$ cat src/rtl/jk_pkg.sv
// Shared mode encoding for the JK register bank.
package jk_pkg;

    typedef logic [1:0] mode_t;

    localparam mode_t MODE_JK   = 2'b00;
    localparam mode_t MODE_UP   = 2'b01;
    localparam mode_t MODE_DN   = 2'b10;
    localparam mode_t MODE_HOLD = 2'b11;

endpackage

$ cat src/rtl/jk_cell.sv
// Single JK flip-flop with synchronous active-high reset to a per-bit value.
module jk_cell (
    input  logic clk,
    input  logic reset,
    input  logic rst_val,
    input  logic en,
    input  logic j,
    input  logic k,
    output logic q
);

    logic q_r;

    // Classic JK next-state; reset and enable gate the update.
    always_ff @(posedge clk) begin
        if (reset) begin
            q_r <= rst_val;
        end else if (en) begin
            case ({j, k})
                2'b00:   q_r <= q_r;
                2'b01:   q_r <= 1'b0;
                2'b10:   q_r <= 1'b1;
                2'b11:   q_r <= ~q_r;
                default: q_r <= q_r;
            endcase
        end else begin
            q_r <= q_r;
        end
    end

    assign q = q_r;

endmodule

$ cat src/rtl/jk_counter_reg.sv
// WIDTH-bit JK register bank that doubles as a synchronous up/down counter.
// Optional macro JK_SATURATE_EN makes the count modes saturate instead of wrapping.
module jk_counter_reg
    import jk_pkg::*;
#(
    parameter int unsigned WIDTH     = 4,
    parameter int unsigned RESET_VAL = 0
) (
    input  logic             clk,
    input  logic             reset,
    input  logic             en,
    input  mode_t            mode,
    input  logic [WIDTH-1:0] j,
    input  logic [WIDTH-1:0] k,
    output logic [WIDTH-1:0] q,
    output logic             tc,
    output logic             wrap
);

    localparam logic [WIDTH-1:0] RST_VAL = WIDTH'(RESET_VAL);

    logic [WIDTH-1:0] q_s;
    logic [WIDTH-1:0] up_tog_s;
    logic [WIDTH-1:0] dn_tog_s;
    logic [WIDTH-1:0] cell_j_s;
    logic [WIDTH-1:0] cell_k_s;
    logic             tc_s;
    logic             wrap_r;

    assign tc_s = en & (((mode == MODE_UP) & (&q_s)) | ((mode == MODE_DN) & ~(|q_s)));

    // Carry chains: a bit toggles once every lower bit is 1 (up) or 0 (down).
    always_comb begin
        logic up_run;
        logic dn_run;
        up_tog_s = '0;
        dn_tog_s = '0;
        up_run   = 1'b1;
        dn_run   = 1'b1;
        for (int i = 0; i < WIDTH; i++) begin
            up_tog_s[i] = up_run;
            dn_tog_s[i] = dn_run;
            up_run      = up_run & q_s[i];
            dn_run      = dn_run & ~q_s[i];
        end
`ifdef JK_SATURATE_EN
        // At the limit no bit toggles, so the count sticks.
        if (tc_s) begin
            up_tog_s = '0;
            dn_tog_s = '0;
        end else begin
            up_tog_s = up_tog_s;
            dn_tog_s = dn_tog_s;
        end
`endif
    end

    // Steer J/K into the cells; external j/k only reach them in JK mode.
    always_comb begin
        cell_j_s = '0;
        cell_k_s = '0;
        if (!en) begin
            cell_j_s = '0;
            cell_k_s = '0;
        end else begin
            case (mode)
                MODE_JK: begin
                    cell_j_s = j;
                    cell_k_s = k;
                end
                MODE_UP: begin
                    cell_j_s = up_tog_s;
                    cell_k_s = up_tog_s;
                end
                MODE_DN: begin
                    cell_j_s = dn_tog_s;
                    cell_k_s = dn_tog_s;
                end
                MODE_HOLD: begin
                    cell_j_s = '0;
                    cell_k_s = '0;
                end
                default: begin
                    cell_j_s = '0;
                    cell_k_s = '0;
                end
            endcase
        end
    end

    for (genvar gi = 0; gi < WIDTH; gi++) begin : g_cell
        jk_cell u_cell (
            .clk     (clk),
            .reset   (reset),
            .rst_val (RST_VAL[gi]),
            .en      (en),
            .j       (cell_j_s[gi]),
            .k       (cell_k_s[gi]),
            .q       (q_s[gi])
        );
    end

    // Wrap pulse: high for the cycle after the counter passes its terminal value.
    always_ff @(posedge clk) begin
        if (reset) begin
            wrap_r <= 1'b0;
        end else begin
`ifdef JK_SATURATE_EN
            wrap_r <= 1'b0;
`else
            wrap_r <= tc_s;
`endif
        end
    end

    assign q    = q_s;
    assign tc   = tc_s;
    assign wrap = wrap_r;

endmodule
$ cat config.mk
export PLATFORM = ihp-sg13g2
export DESIGN_NAME = jk_counter_reg
export DESIGN_NICKNAME = d
export VERILOG_FILES = /design/src/rtl/jk_pkg.sv /design/src/rtl/jk_cell.sv /design/src/rtl/jk_counter_reg.sv
export SDC_FILE = /design/constraint.sdc
export NUM_CORES = 1
export LEC_CHECK = 0
export BUFFER_PORTS_ARGS = -buffer_cell sg13g2_buf_4
export CORE_AREA = 18 18 81 84
export CTS_CLUSTER_SIZE = 4
export DETAILED_ROUTE_END_ITERATION = 10
export DIE_AREA = 0 0 99 102
export HOLD_SLACK_MARGIN = 0.08
export RECOVER_POWER = 50
export SETUP_SLACK_MARGIN = 0.02
export SYNTH_ARGS = -nofsm -noshare
export SYNTH_HDL_FRONTEND = slang
export SYNTH_SLANG_ARGS = --single-unit
$ cat constraint.sdc
create_clock -name clk -period 0.85 [get_ports clk]
set_input_delay 0.085 -clock clk [delete_from_list [all_inputs] [get_ports clk]]
set_output_delay 0.085 -clock clk [all_outputs]
set_load 0.05 [all_outputs]
# Yosys cells after proc, flatten, opt, wreduce, memory -nomap -nowiden
# Cells that the tools add are included.
[word_totals] reg_bits=5 input_bits=13 output_inout_bits=6 wordCells=56
[op_classes] n_eq_ne=15 n_mux=8 bitwise_logic=17 n_reduce_logical=11
[ops] cell="$pmux 4 s4" n=2
[ops] cell="$eq 2x2->1 const B" n=10
[ops] cell="$pmux 1 s3" n=4
[ops] cell="$eq 2x1->1 const B" n=5
[ops] cell="$logic_not 2->1" n=5
[ops] cell="$not 1->1" n=9
[ops] cell="$mux 4" n=2
[ops] cell="$reduce_and 2->1" n=4
[ops] cell="$and 1x1->1" n=7
[ops] cell="$reduce_and 4->1" n=1
[ops] cell="$reduce_or 4->1" n=1
[ops] cell="$or 1x1->1" n=1

# Longest topological paths before layout
# Gate-level depths: netlist of run 1.
[logic_depth] ltp_word=8 depth_mapped=5 mapped_depth_nobuf=4

# Cells and area by module
# From an unflattened synthesis of run 1, not the netlist that was laid out.
[hier_totals] cells_unflattened=62 area_unflattened_um2=778.3
[modules_own_cells] mod="jk_cell" instances=4 cells_each=6 area_each_um2=99.8 seq_area_each_um2=49.0
[modules_own_cells] mod="jk_counter_reg" instances=1 cells_each=38 area_each_um2=379.1 seq_area_each_um2=49.0

# Worst setup path before layout of run 1
# No wires, ideal clock.
[synth_timing] kind="register -> output" from="register g_cell[0].u_cell.q_r" to="output port tc" arrival_ns=0.926 t_required_ns=0.765 slack_ns=-0.161 path_stages_with_launch=5 n_path_buf=0 path_cell_list="dfrbpq_1 nand3b_1 nor3_2 a22oi_1 nor2_1"
[synth_via] elab_chain_len=5 elab_cells_between_ends=7 classes_between="bitwise: 5; reduce/logical: 2"
[synth_lines] element="from (decl)" line="jk_cell.sv:12" text="logic q_r;"
[synth_lines] element="from (signal assigned)" line="jk_cell.sv:17" text="q_r <= rst_val;"
[synth_lines] element="from (signal assigned)" line="jk_cell.sv:20" text="2'b00: q_r <= q_r;"
[synth_lines] element="from (signal assigned)" line="jk_cell.sv:23" text="2'b11: q_r <= ~q_r;"
[synth_lines] element="$reduce_or 4->1" line="jk_counter_reg.sv:30" text="assign tc_s = en & (((mode == MODE_UP) & (&q_s)) | ((mode == MODE_DN) & ~(|q_s)));"
[synth_lines] element="$not 1->1" line="jk_counter_reg.sv:30"
[synth_lines] element="$and 1x1->1" line="jk_counter_reg.sv:30"
[synth_lines] element="$or 1x1->1 *" line="jk_counter_reg.sv:30"
[synth_lines] element="$and 1x1->1 *" line="jk_counter_reg.sv:30"
[synth_lines] element="to (decl)" line="jk_counter_reg.sv:16" text="output logic tc,"
# Mark *: on every way between the ends. The rest lies on a longest branch, timed or not.

# Final worst setup path of run 1
# Ends and elaborated chain as after synthesis.

==> out/qor.yml, run 1 <==
dieArea_mm2: 0.0101
drtIter0Drc: 78
syn2layout_area_growth_pct: 49.7
post-route-period-util: 1.13
crit_path_end_kind: "output port"
worstMarginPinSlew_ps: 219
clk_latency_ps: 150
drt-vias-per-instance: 5.19
r2r_start: "g_cell[0].u_cell.q"
cp-start-kind: "register"
rsz0062_at_grt: "yes"
max_freq_mhz: 1050
tritoncts: "built"
syn_area_per_cell_um2: 12.6
grt_pass1_wl_um: 3180
min_from: "en"
p_leak_nw: 180
antenna_found_initial: 0
cts.htree.levels: 1
slew_headroom: 0.913
ys_seq_area_frac: 0.309
grt_max_degree: 9
cts_inserted_buffers: 3
cp_cell_sequence: "nand3b_1 > nor3_2 > a22oi_1 > nor2_2 > buf_8"
max_stage_delay_ps: 190
cp.arrival_ps: 870
fanout_violations: 0
firstDrtPassIters: 4
dp_hpwl_um: 1570
metal2Wirelength_um: 1050
yosysWarnings: 1
worstPathRequired_ps: 760
drv_slew: 0
hold_class: "in -> reg"
n_fill_cell: 290
port_buffers: 18
grtUsageTotal: 0.0298
insertedDiodeCount: 0
cts-root-buf: "buf_2"
status: "finished, violations left"
overflow: 0
drv_cap: 0
place_inst: 90
worstPathMaxFanout: 3
syn_area_um2: 793
fin_cells: 98
synth-seq-cells: 5
fp.dieH_um: 102
power.density_mw_per_mm2: 559
finalSetupViolCount: 3
violations: "negative setup slack"
hold_viol: 0
final_cell_mix: "14 x buf_4, 13 x buf_1, 12 x o21ai_1, 8 x nor2_1, 7 x inv_1"
finalPower_mw: 0.663
regArea_um2: 249
drc: 0
routedWlPerCell_um: 20.1
setup_ws_ps: -107
period_needed_ps: 957
cts_buffer_depth: 2
num_vias: 509
slowest_stage: "dfrbpq_2"
drtAntennaViolNets: 0
routabilityCongestion: 0.510
core_area_mm2: 0.00401
fin_skew_ps: 8.41
ys_types: 19
final_common_cell: "buf_4"
crit_type: "reg -> out"
clk_pin_slew_ps: 40
rows: 17
wl_um: 1970
nets: 112
multiInputGateArea_um2: 472
well_tap_count: 0
wl_metal4_um: 56
routed.top_layer: "Metal5"
critPathLaunch: "g_cell[0].u_cell.q"
synthCells: 63
ioPinCount: 19
die_x_um: 99
grt_pass1_vias: 522
metal3WireLength_um: 866
layout-drive-gt1-share: 0.296
cts.sinks: 5
ir_drop_mv: 1.11
initial_core_util: 0.198
[cell usage after synthesis]
cell type	n	area (µm²)
o21ai_1	12	109
nor2_1	11	79.8
inv_1	6	32.7
dfrbpq_1	5	245
a221oi_1	4	58.1
buf_1	4	29.0
nand2b_1	4	36.3
a21o_1	3	38.1
nor3_1	2	18.1
nor3_2	2	32.7
or3_1	2	25.4
a22oi_1	1	10.8
and2_1	1	9.07
buf_8	1	23.6
nand2_1	1	7.26
nand3b_1	1	12.7
nor2b_1	1	9.07
or2_1	1	9.07
tiehi	1	7.26
[where the power goes]
part	internal [mW]	total, mW	switching, mW
clock network	0.0728	0.136	0.0627
registers	0.337	0.344	0.00744
logic	0.0863	0.183	0.0965
[final cells by class]
class                   instances  share of cell area
flip-flops and latches          5               0.209
clock inverters                 1             0.00459
repair buffers                 32               0.307
multi-input cells              46               0.398
clock buffers                   3              0.0229
inverters                       6              0.0275
tie cells                       5              0.0306
[final timing paths]
check	cells past startpoint	endpoint	slack, ps
worst max-delay path	5	tc	-110
worst min-delay path	3	g_cell[2].u_cell.q	150
worst max register to register	6	g_cell[3].u_cell.q	-50
worst min register to register	2	g_cell[3].u_cell.q	410
[metal layers]
layer	up-vias	track usage
Metal3	15	0.0483
Metal1	284	-
Metal5	-	0
Metal2	208	0.0733
Metal4	2	0
[sequential cells by signal (all words and copies together) (netlist names)]
register / flops
g_cell.u_cell.q: 4
wrap: 1
[logic make-up after synthesis]
| logic type | count (synthesis) | synth area share |
|---|---|---|
| compound gates | 20 | 0.272 |
| simple gates | 26 | 0.302 |
| flops | 5 | 0.309 |
| buf+inv | 11 | 0.108 |
| other cells | 1 | 0.00915 |
[critical path: cells and delay by family (launching register included)]
family,cells,cell delay (ps)
AOI/OAI and AO/OA,1,120
and+or+nand+nor,3,300
buffers and inverters,1,100
DFF,1,190
[per-stage QoR]
step | hold WS (ps) | worst slack [ps] | utilization | setup TNS (ps) | instance area [µm²]
4_1_cts | 152 | -96.2 | 0.300 | -234 | 1200
5_1_grt | 147 | -186 | 0.296 | -554 | 1190
3_3_place_gp | 230 | 20.2 | 0.277 | 0 | 1110
6_report | 152 | -107 | 0.296 | -188 | 1190
3_5_place_dp | 230 | -4.81 | 0.277 | -4.81 | 1110
2_1_floorplan | 141 | -34.0 | - | -34.0 | 827
[timing repair]
action                     CTS  global route
setup buffers                5             2
pin swaps                    3             1
resized for setup            2             4
hold endpoints to repair     1             0
setup endpoints to repair    3             6
hold buffers                 1             0
Power figures use the tool's default switching activity.
==> run 2, diff against run 1 <==
Settings changed: CTS_BUF_LIST set to sg13g2_buf_4 sg13g2_buf_8.
==> run 2 against run 1 <==
Effect of this change: the flow still finishes with violations (negative setup slack); utilization is 0.41 points higher; critical path depth stayed put; flip-flop and latch count stayed put; worst hold slack worse by 7.0 ps; cell count stayed put; count of clock-buffer cells in the layout stayed put; first-iteration DRC count is 7.7% higher; largest power group unchanged; design area is 1.4% higher; clock power is 45% higher.
==> out/qor.yml, run 2 (synthesized netlist as in run 1, its figures left out) <==
clk_latency_ps: 160  # was 150 ps
dieArea_mm2: 0.0101  # unchanged
post-route-period-util: 1.14  # was 1.13
reg2reg_depth: 6  # unchanged
tritoncts: "built"  # unchanged
drv_cap: 0  # unchanged
finalPower_mw: 0.725  # was 0.663 mW
wl_um: 1970  # about the same
grt_pass1_wl_um: 3180  # about the same
period_needed_ps: 972  # was 957 ps
cts.htree.levels: 1  # unchanged
regArea_um2: 247  # was 249 µm²
routabilityCongestion: 0.510  # unchanged
ir_drop_mv: 1.12  # was 1.11 mV
grt_pass1_vias: 525  # was 522
worstPathMaxFanout: 3  # unchanged
drv_slew: 0  # unchanged
power.density_mw_per_mm2: 603  # was 559 mW/mm²
p_leak_nw: 180  # about the same
initial_core_util: 0.198  # unchanged
num_vias: 505  # was 509
worst_hold_path.num_cells: 3  # unchanged
drc: 0  # unchanged
crit_path_end_kind: "output port"  # unchanged
worstMarginPinSlew_ps: 219  # about the same
nets: 112  # unchanged
setup_ws_ps: -122  # was -107 ps
die_x_um: 99  # unchanged
hold_end: "g_cell[2].u_cell.q"  # unchanged
metal3WireLength_um: 851  # was 866 µm
drtIter0Drc: 84  # was 78
clk_pin_slew_ps: 30  # was 40 ps
fp.dieH_um: 102  # unchanged
cp_cell_sequence: "nand3b_1 > nor3_2 > a22oi_1 > nor2_2 > buf_8"  # unchanged
r2r_setup_slack_ps: -50  # about the same
hold_class: "in -> reg"  # unchanged
drt-vias-per-instance: 5.15  # was 5.19
rsz0062_at_grt: "yes"  # unchanged
port_buffers: 18  # unchanged
core_area_mm2: 0.00401  # unchanged
firstDrtPassIters: 4  # unchanged
violations: "negative setup slack"  # unchanged
cts-root-buf: "buf_4"  # was buf_2
cp-start-kind: "register"  # unchanged
whs_ps: 146  # was 152 ps
metal2Wirelength_um: 1070  # was 1050 µm
well_tap_count: 0  # unchanged
rows: 17  # unchanged
cp.arrival_ps: 890  # was 870 ps
fin_util: 0.300  # was 0.296
layout-drive-gt1-share: 0.296  # unchanged
grt_max_degree: 9  # unchanged
worstPathRequired_ps: 760  # about the same
postPlaceCellArea_mm2: 0.00111  # unchanged
cts_buffer_depth: 2  # unchanged
drtAntennaViolNets: 0  # unchanged
grtUsageTotal: 0.0297  # was 0.0298
largest_register_ffs: 4  # unchanged
fin_skew_ps: 3.76  # was 8.41 ps
routedWlPerCell_um: 20.1  # about the same
insertedDiodeCount: 0  # unchanged
antenna_found_initial: 0  # unchanged
ioPinCount: 19  # unchanged
max_stage_delay_ps: 190  # about the same
min_from: "en"  # unchanged
hold_viol: 0  # unchanged
status: "finished, violations left"  # unchanged
finalSetupViolCount: 3  # unchanged
syn2layout_area_growth_pct: 51.7  # was 49.7%
finalSetupTns_ps: -191  # was -188 ps
cts.sinks: 5  # unchanged
r2r_start: "g_cell[0].u_cell.q"  # unchanged
final_design_area_no_fill_mm2: 0.00120  # was 0.00119 mm²
final_common_cell: "buf_4"  # unchanged
multiInputGateArea_um2: 472  # unchanged
fanout_violations: 0  # unchanged
final_cell_mix: "17 x buf_4, 12 x o21ai_1, 12 x buf_1, 8 x nor2_1, 7 x inv_1"  # was 14 x buf_4, 13 x buf_1, 12 x o21ai_1, 8 x nor2_1, 7 x inv_1
slowest_stage: "dfrbpq_2"  # unchanged
cts_inserted_buffers: 3  # unchanged
dp_hpwl_um: 1570  # unchanged
overflow: 0  # unchanged
crit_type: "reg -> out"  # unchanged
wl_metal4_um: 33  # was 56 µm
n_fill_cell: 288  # was 290
max_freq_mhz: 1030  # was 1050 MHz
critPathBufInv: 1  # unchanged
cp_top_family: "simple AND/OR/NAND/NOR gates"  # unchanged
r2r-end: "g_cell[3].u_cell.q"  # unchanged
slew_headroom: 0.913  # about the same
path_depth: 5  # unchanged
-- run 2: cell count changes in the layout (fill, tap and decap cells not counted) --
cell      previous run  this run
buf_4               14        17
buf_2                6         4
dfrbpq_1             3         4
buf_1               13        12
dfrbpq_2             2         1
-- run 2: cell type report --
type                            instances  share of cell area
Multi-Input combinational cell         46               0.392
Timing Repair Buffer                   32               0.305
Sequential cell                         5               0.205
Clock buffer                            3              0.0362
Tie cell                                5              0.0302
Inverter                                6              0.0271
Clock inverter                          1             0.00452
-- run 2: power by group --
group          switching (mW)  internal [mW]
Sequential            0.00769          0.337
Combinational          0.0967         0.0870
Clock                  0.0651          0.132
-- run 2: stage by stage --
step | instances | setup slack (ps)
floorplan | 67 | -34.0
global placement | 90 | 20.2
detailed placement | 90 | -4.81
CTS | 99 | -103
global route | 98 | -181
finish | 98 | -122
-- run 2: worst max-delay path by stage --
stage / startpoint / end / slack, ps
6_report: g_cell[0].u_cell.q / tc / -120
3_5_place_dp: g_cell[0].u_cell.q / tc / -5
3_3_place_gp: g_cell[0].u_cell.q / tc / 20
4_1_cts: g_cell[0].u_cell.q / tc / -100
2_1_floorplan: g_cell[0].u_cell.q / tc / -30
5_1_grt: g_cell[0].u_cell.q / tc / -180
-- run 2: what timing repair did --
item                                   in CTS  in global routing
hold buffers                                1                  0
endpoints found under the hold margin       2                  0
setup endpoints to repair                   3                  6
setup buffers                               5                  2
pin swaps                                   3                  1
gates resized for setup                     2                  4
-- run 2: worst min-delay path: stages --
cell      delay [ps]
buf_4             70
o21ai_1           80
a221oi_1          30
-- run 2: metal layers --
| layer | up-vias | GRT usage | part of all wire |
|---|---|---|---|
| Metal1 | 283 | - | - |
| Metal2 | 205 | 0.0729 | 0.54 |
| Metal3 | 13 | 0.0483 | 0.43 |
| Metal4 | 4 | 0 | 0.017 |
| Metal5 | - | 0 | 0.0086 |
==> run 3, diff against run 2 <==
--- a/config.mk
+++ b/config.mk
@@ -14,2 +14,3 @@
 export HOLD_SLACK_MARGIN = 0.08
+export PLACE_DENSITY = 0.35
 export RECOVER_POWER = 50
==> constraint.sdc (replaced) <==
create_clock -name clk -period 0.85 [get_ports clk]
set_input_delay 0.17 -clock clk [delete_from_list [all_inputs] [get_ports clk]]
set_output_delay 0.17 -clock clk [all_outputs]
set_load 0.05 [all_outputs]
==> run 3 against run 2 <==
Effect of this change: the flow still finishes with violations (negative setup slack); largest power group unchanged; worst hold slack improved by 4.8 ps; count of clock-buffer cells in the layout unchanged; clock skew fell by 1.5 ps; sequential share of layout area fell by 1.5 points; utilization increased by 2.4 points; global-route usage is 0.44 points higher; combinational power grew 14%; total power grew 3.4%; largest cell class unchanged; design area rose by 8.0%; critical path depth did not move; cell count up 11%.
==> out/qor.yml, run 3 (synthesized netlist as in run 1, its figures left out) <==
antenna_found_initial: 0  # unchanged
metal3_usage: 0.0550  # was 0.0483
slowest_stage: "dfrbpq_2"  # unchanged
worstPathRequired_ps: 680  # was 760 ps
clk_latency_ps: 160  # about the same
busiest_layer: "Metal2"  # unchanged
routabilityCongestion: 0.497  # was 0.510
cp.arrival_ps: 910  # was 890 ps
drc: 0  # unchanged
worstMarginPinSlew_ps: 218  # was 219 ps
tritoncts: "built"  # unchanged
cp_cell_sequence: "nand3b_1 > nor3_2 > a22oi_1 > nor2_2 > buf_8"  # unchanged
max_freq_mhz: 924  # was 1030 MHz
status: "finished, violations left"  # unchanged
cts.htree.levels: 1  # unchanged
period_needed_ps: 1080  # was 972 ps
hold_viol: 0  # unchanged
grt_pass1_wl_um: 3700  # was 3180 µm
violations: "negative setup slack"  # unchanged
cts_inserted_buffers: 3  # unchanged
post-route-period-util: 1.27  # was 1.14
path_depth: 5  # unchanged
r2r-end: "wrap"  # was g_cell[3].u_cell.q
fin_util: 0.324  # was 0.300
wl_metal4_um: 7  # was 33 µm
cts.sinks: 5  # unchanged
rsz0062_at_grt: "yes"  # unchanged
core_area_mm2: 0.00401  # unchanged
max_stage_delay_ps: 200  # was 190 ps
r2r_start: "g_cell[0].u_cell.q"  # unchanged
largest_register_ffs: 4  # unchanged
port_buffers: 18  # unchanged
fin_cells: 109  # was 98
min_from: "reset"  # was en
nets: 123  # was 112
firstDrtPassIters: 2  # was 4
num_vias: 547  # was 505
drtAntennaViolNets: 0  # unchanged
crit_type: "reg -> out"  # unchanged
final_common_cell: "buf_1"  # was buf_4
grt_max_degree: 9  # unchanged
use_metal4: 0  # unchanged
dieArea_mm2: 0.0101  # unchanged
r2r_setup_slack_ps: -180  # was -50 ps
drv_cap: 0  # unchanged
place_inst: 101  # was 90
power.density_mw_per_mm2: 577  # was 603 mW/mm²
die_x_um: 99  # unchanged
metal2Wirelength_um: 1200  # was 1070 µm
worst_hold_path.num_cells: 2  # was 3
wl_um: 2180  # was 1970 µm
postPlaceCellArea_mm2: 0.00119  # was 0.00111 mm²
worstPathMaxFanout: 3  # unchanged
setup_ws_ps: -232  # was -122 ps
finalSetupTns_ps: -445  # was -191 ps
well_tap_count: 0  # unchanged
cp_top_family: "simple AND/OR/NAND/NOR gates"  # unchanged
layout-drive-gt1-share: 0.294  # was 0.296
metal3WireLength_um: 978  # was 851 µm
routedWlPerCell_um: 20.0  # was 20.1 µm
p_leak_nw: 174  # was 180 nW
final_design_area_no_fill_mm2: 0.00130  # was 0.00120 mm²
ioPinCount: 19  # unchanged
clk_pin_slew_ps: 30  # about the same
hold_class: "in -> reg"  # unchanged
initial_core_util: 0.198  # unchanged
use_metal2: 0.0842  # was 0.0729
cts-root-buf: "buf_4"  # unchanged
finalSetupViolCount: 4  # was 3
slew_headroom: 0.913  # about the same
insertedDiodeCount: 0  # unchanged
fanout_violations: 0  # unchanged
hold_end: "wrap"  # was g_cell[2].u_cell.q
fp.dieH_um: 102  # unchanged
final_cell_mix: "21 x buf_1, 18 x buf_4, 12 x o21ai_1, 9 x nor2_1, 6 x inv_1"  # was 17 x buf_4, 12 x o21ai_1, 12 x buf_1, 8 x nor2_1, 7 x inv_1
drtIter0Drc: 20  # was 84
overflow: 0  # unchanged
cp-start-kind: "register"  # unchanged
crit_path_end_kind: "output port"  # unchanged
drt-vias-per-instance: 5.02  # was 5.15
rows: 17  # unchanged
dp_hpwl_um: 1780  # was 1570 µm
critPathBufInv: 1  # unchanged
drv_slew: 0  # unchanged
cts_buffer_depth: 2  # unchanged
reg2reg_depth: 8  # was 6
syn2layout_area_growth_pct: 63.8  # was 51.7%
ir_drop_mv: 1.25  # was 1.12 mV
fin_skew_ps: 2.22  # was 3.76 ps
grt_pass1_vias: 610  # was 525
grtUsageTotal: 0.0341  # was 0.0297
## run 3: what timing repair did
| item | 4_1_cts | 5_1_grt |
|---|---|---|
| setup buffers | 7 | 3 |
| setup endpoints to repair | 5 | 7 |
| pin swaps | 5 | 6 |
| resized for setup | 1 | 9 |
| hold buffers | 0 | 0 |
## run 3: how the worst max path moves through the flow
stage	from	endpoint	slack (ps)
floorplan	g_cell[0].u_cell.q	tc	-120
detailed placement	mode[1]	tc	-130
CTS	g_cell[0].u_cell.q	tc	-210
global route	g_cell[0].u_cell.q	tc	-320
global placement	mode[1]	tc	-140
finish	g_cell[0].u_cell.q	tc	-230
## run 3: final cells by class
class / instances / area, µm²
flip-flops and latches: 5 / 247
repair buffers: 43 / 463
tie cells: 5 / 36.3
fillers: 292 / 2710
inverters: 6 / 34.5
clock inverters: 1 / 5.44
clock buffers: 3 / 43.5
multi-input cells: 46 / 470
## run 3: stage by stage
step,setup slack [ps],power (mW),hold WS [ps]
after floorplan,-119,0.447,226
after global placement,-144,0.540,320
after detailed placement,-134,0.539,316
after CTS,-210,0.747,148
after global routing,-320,0.796,148
final,-232,0.750,150
## run 3: layer usage
metal | share of wire | vias up
Metal1 | - | 307
Metal5 | 0 | -
Metal4 | 0.0032 | 0
Metal2 | 0.55 | 238
Metal3 | 0.45 | 2
## run 3: report_power, final
part / switching (mW) / internal [mW]
clock: 0.0651 / 0.132
sequential: 0.00647 / 0.337
combinational: 0.106 / 0.103
total: 0.177 / 0.572
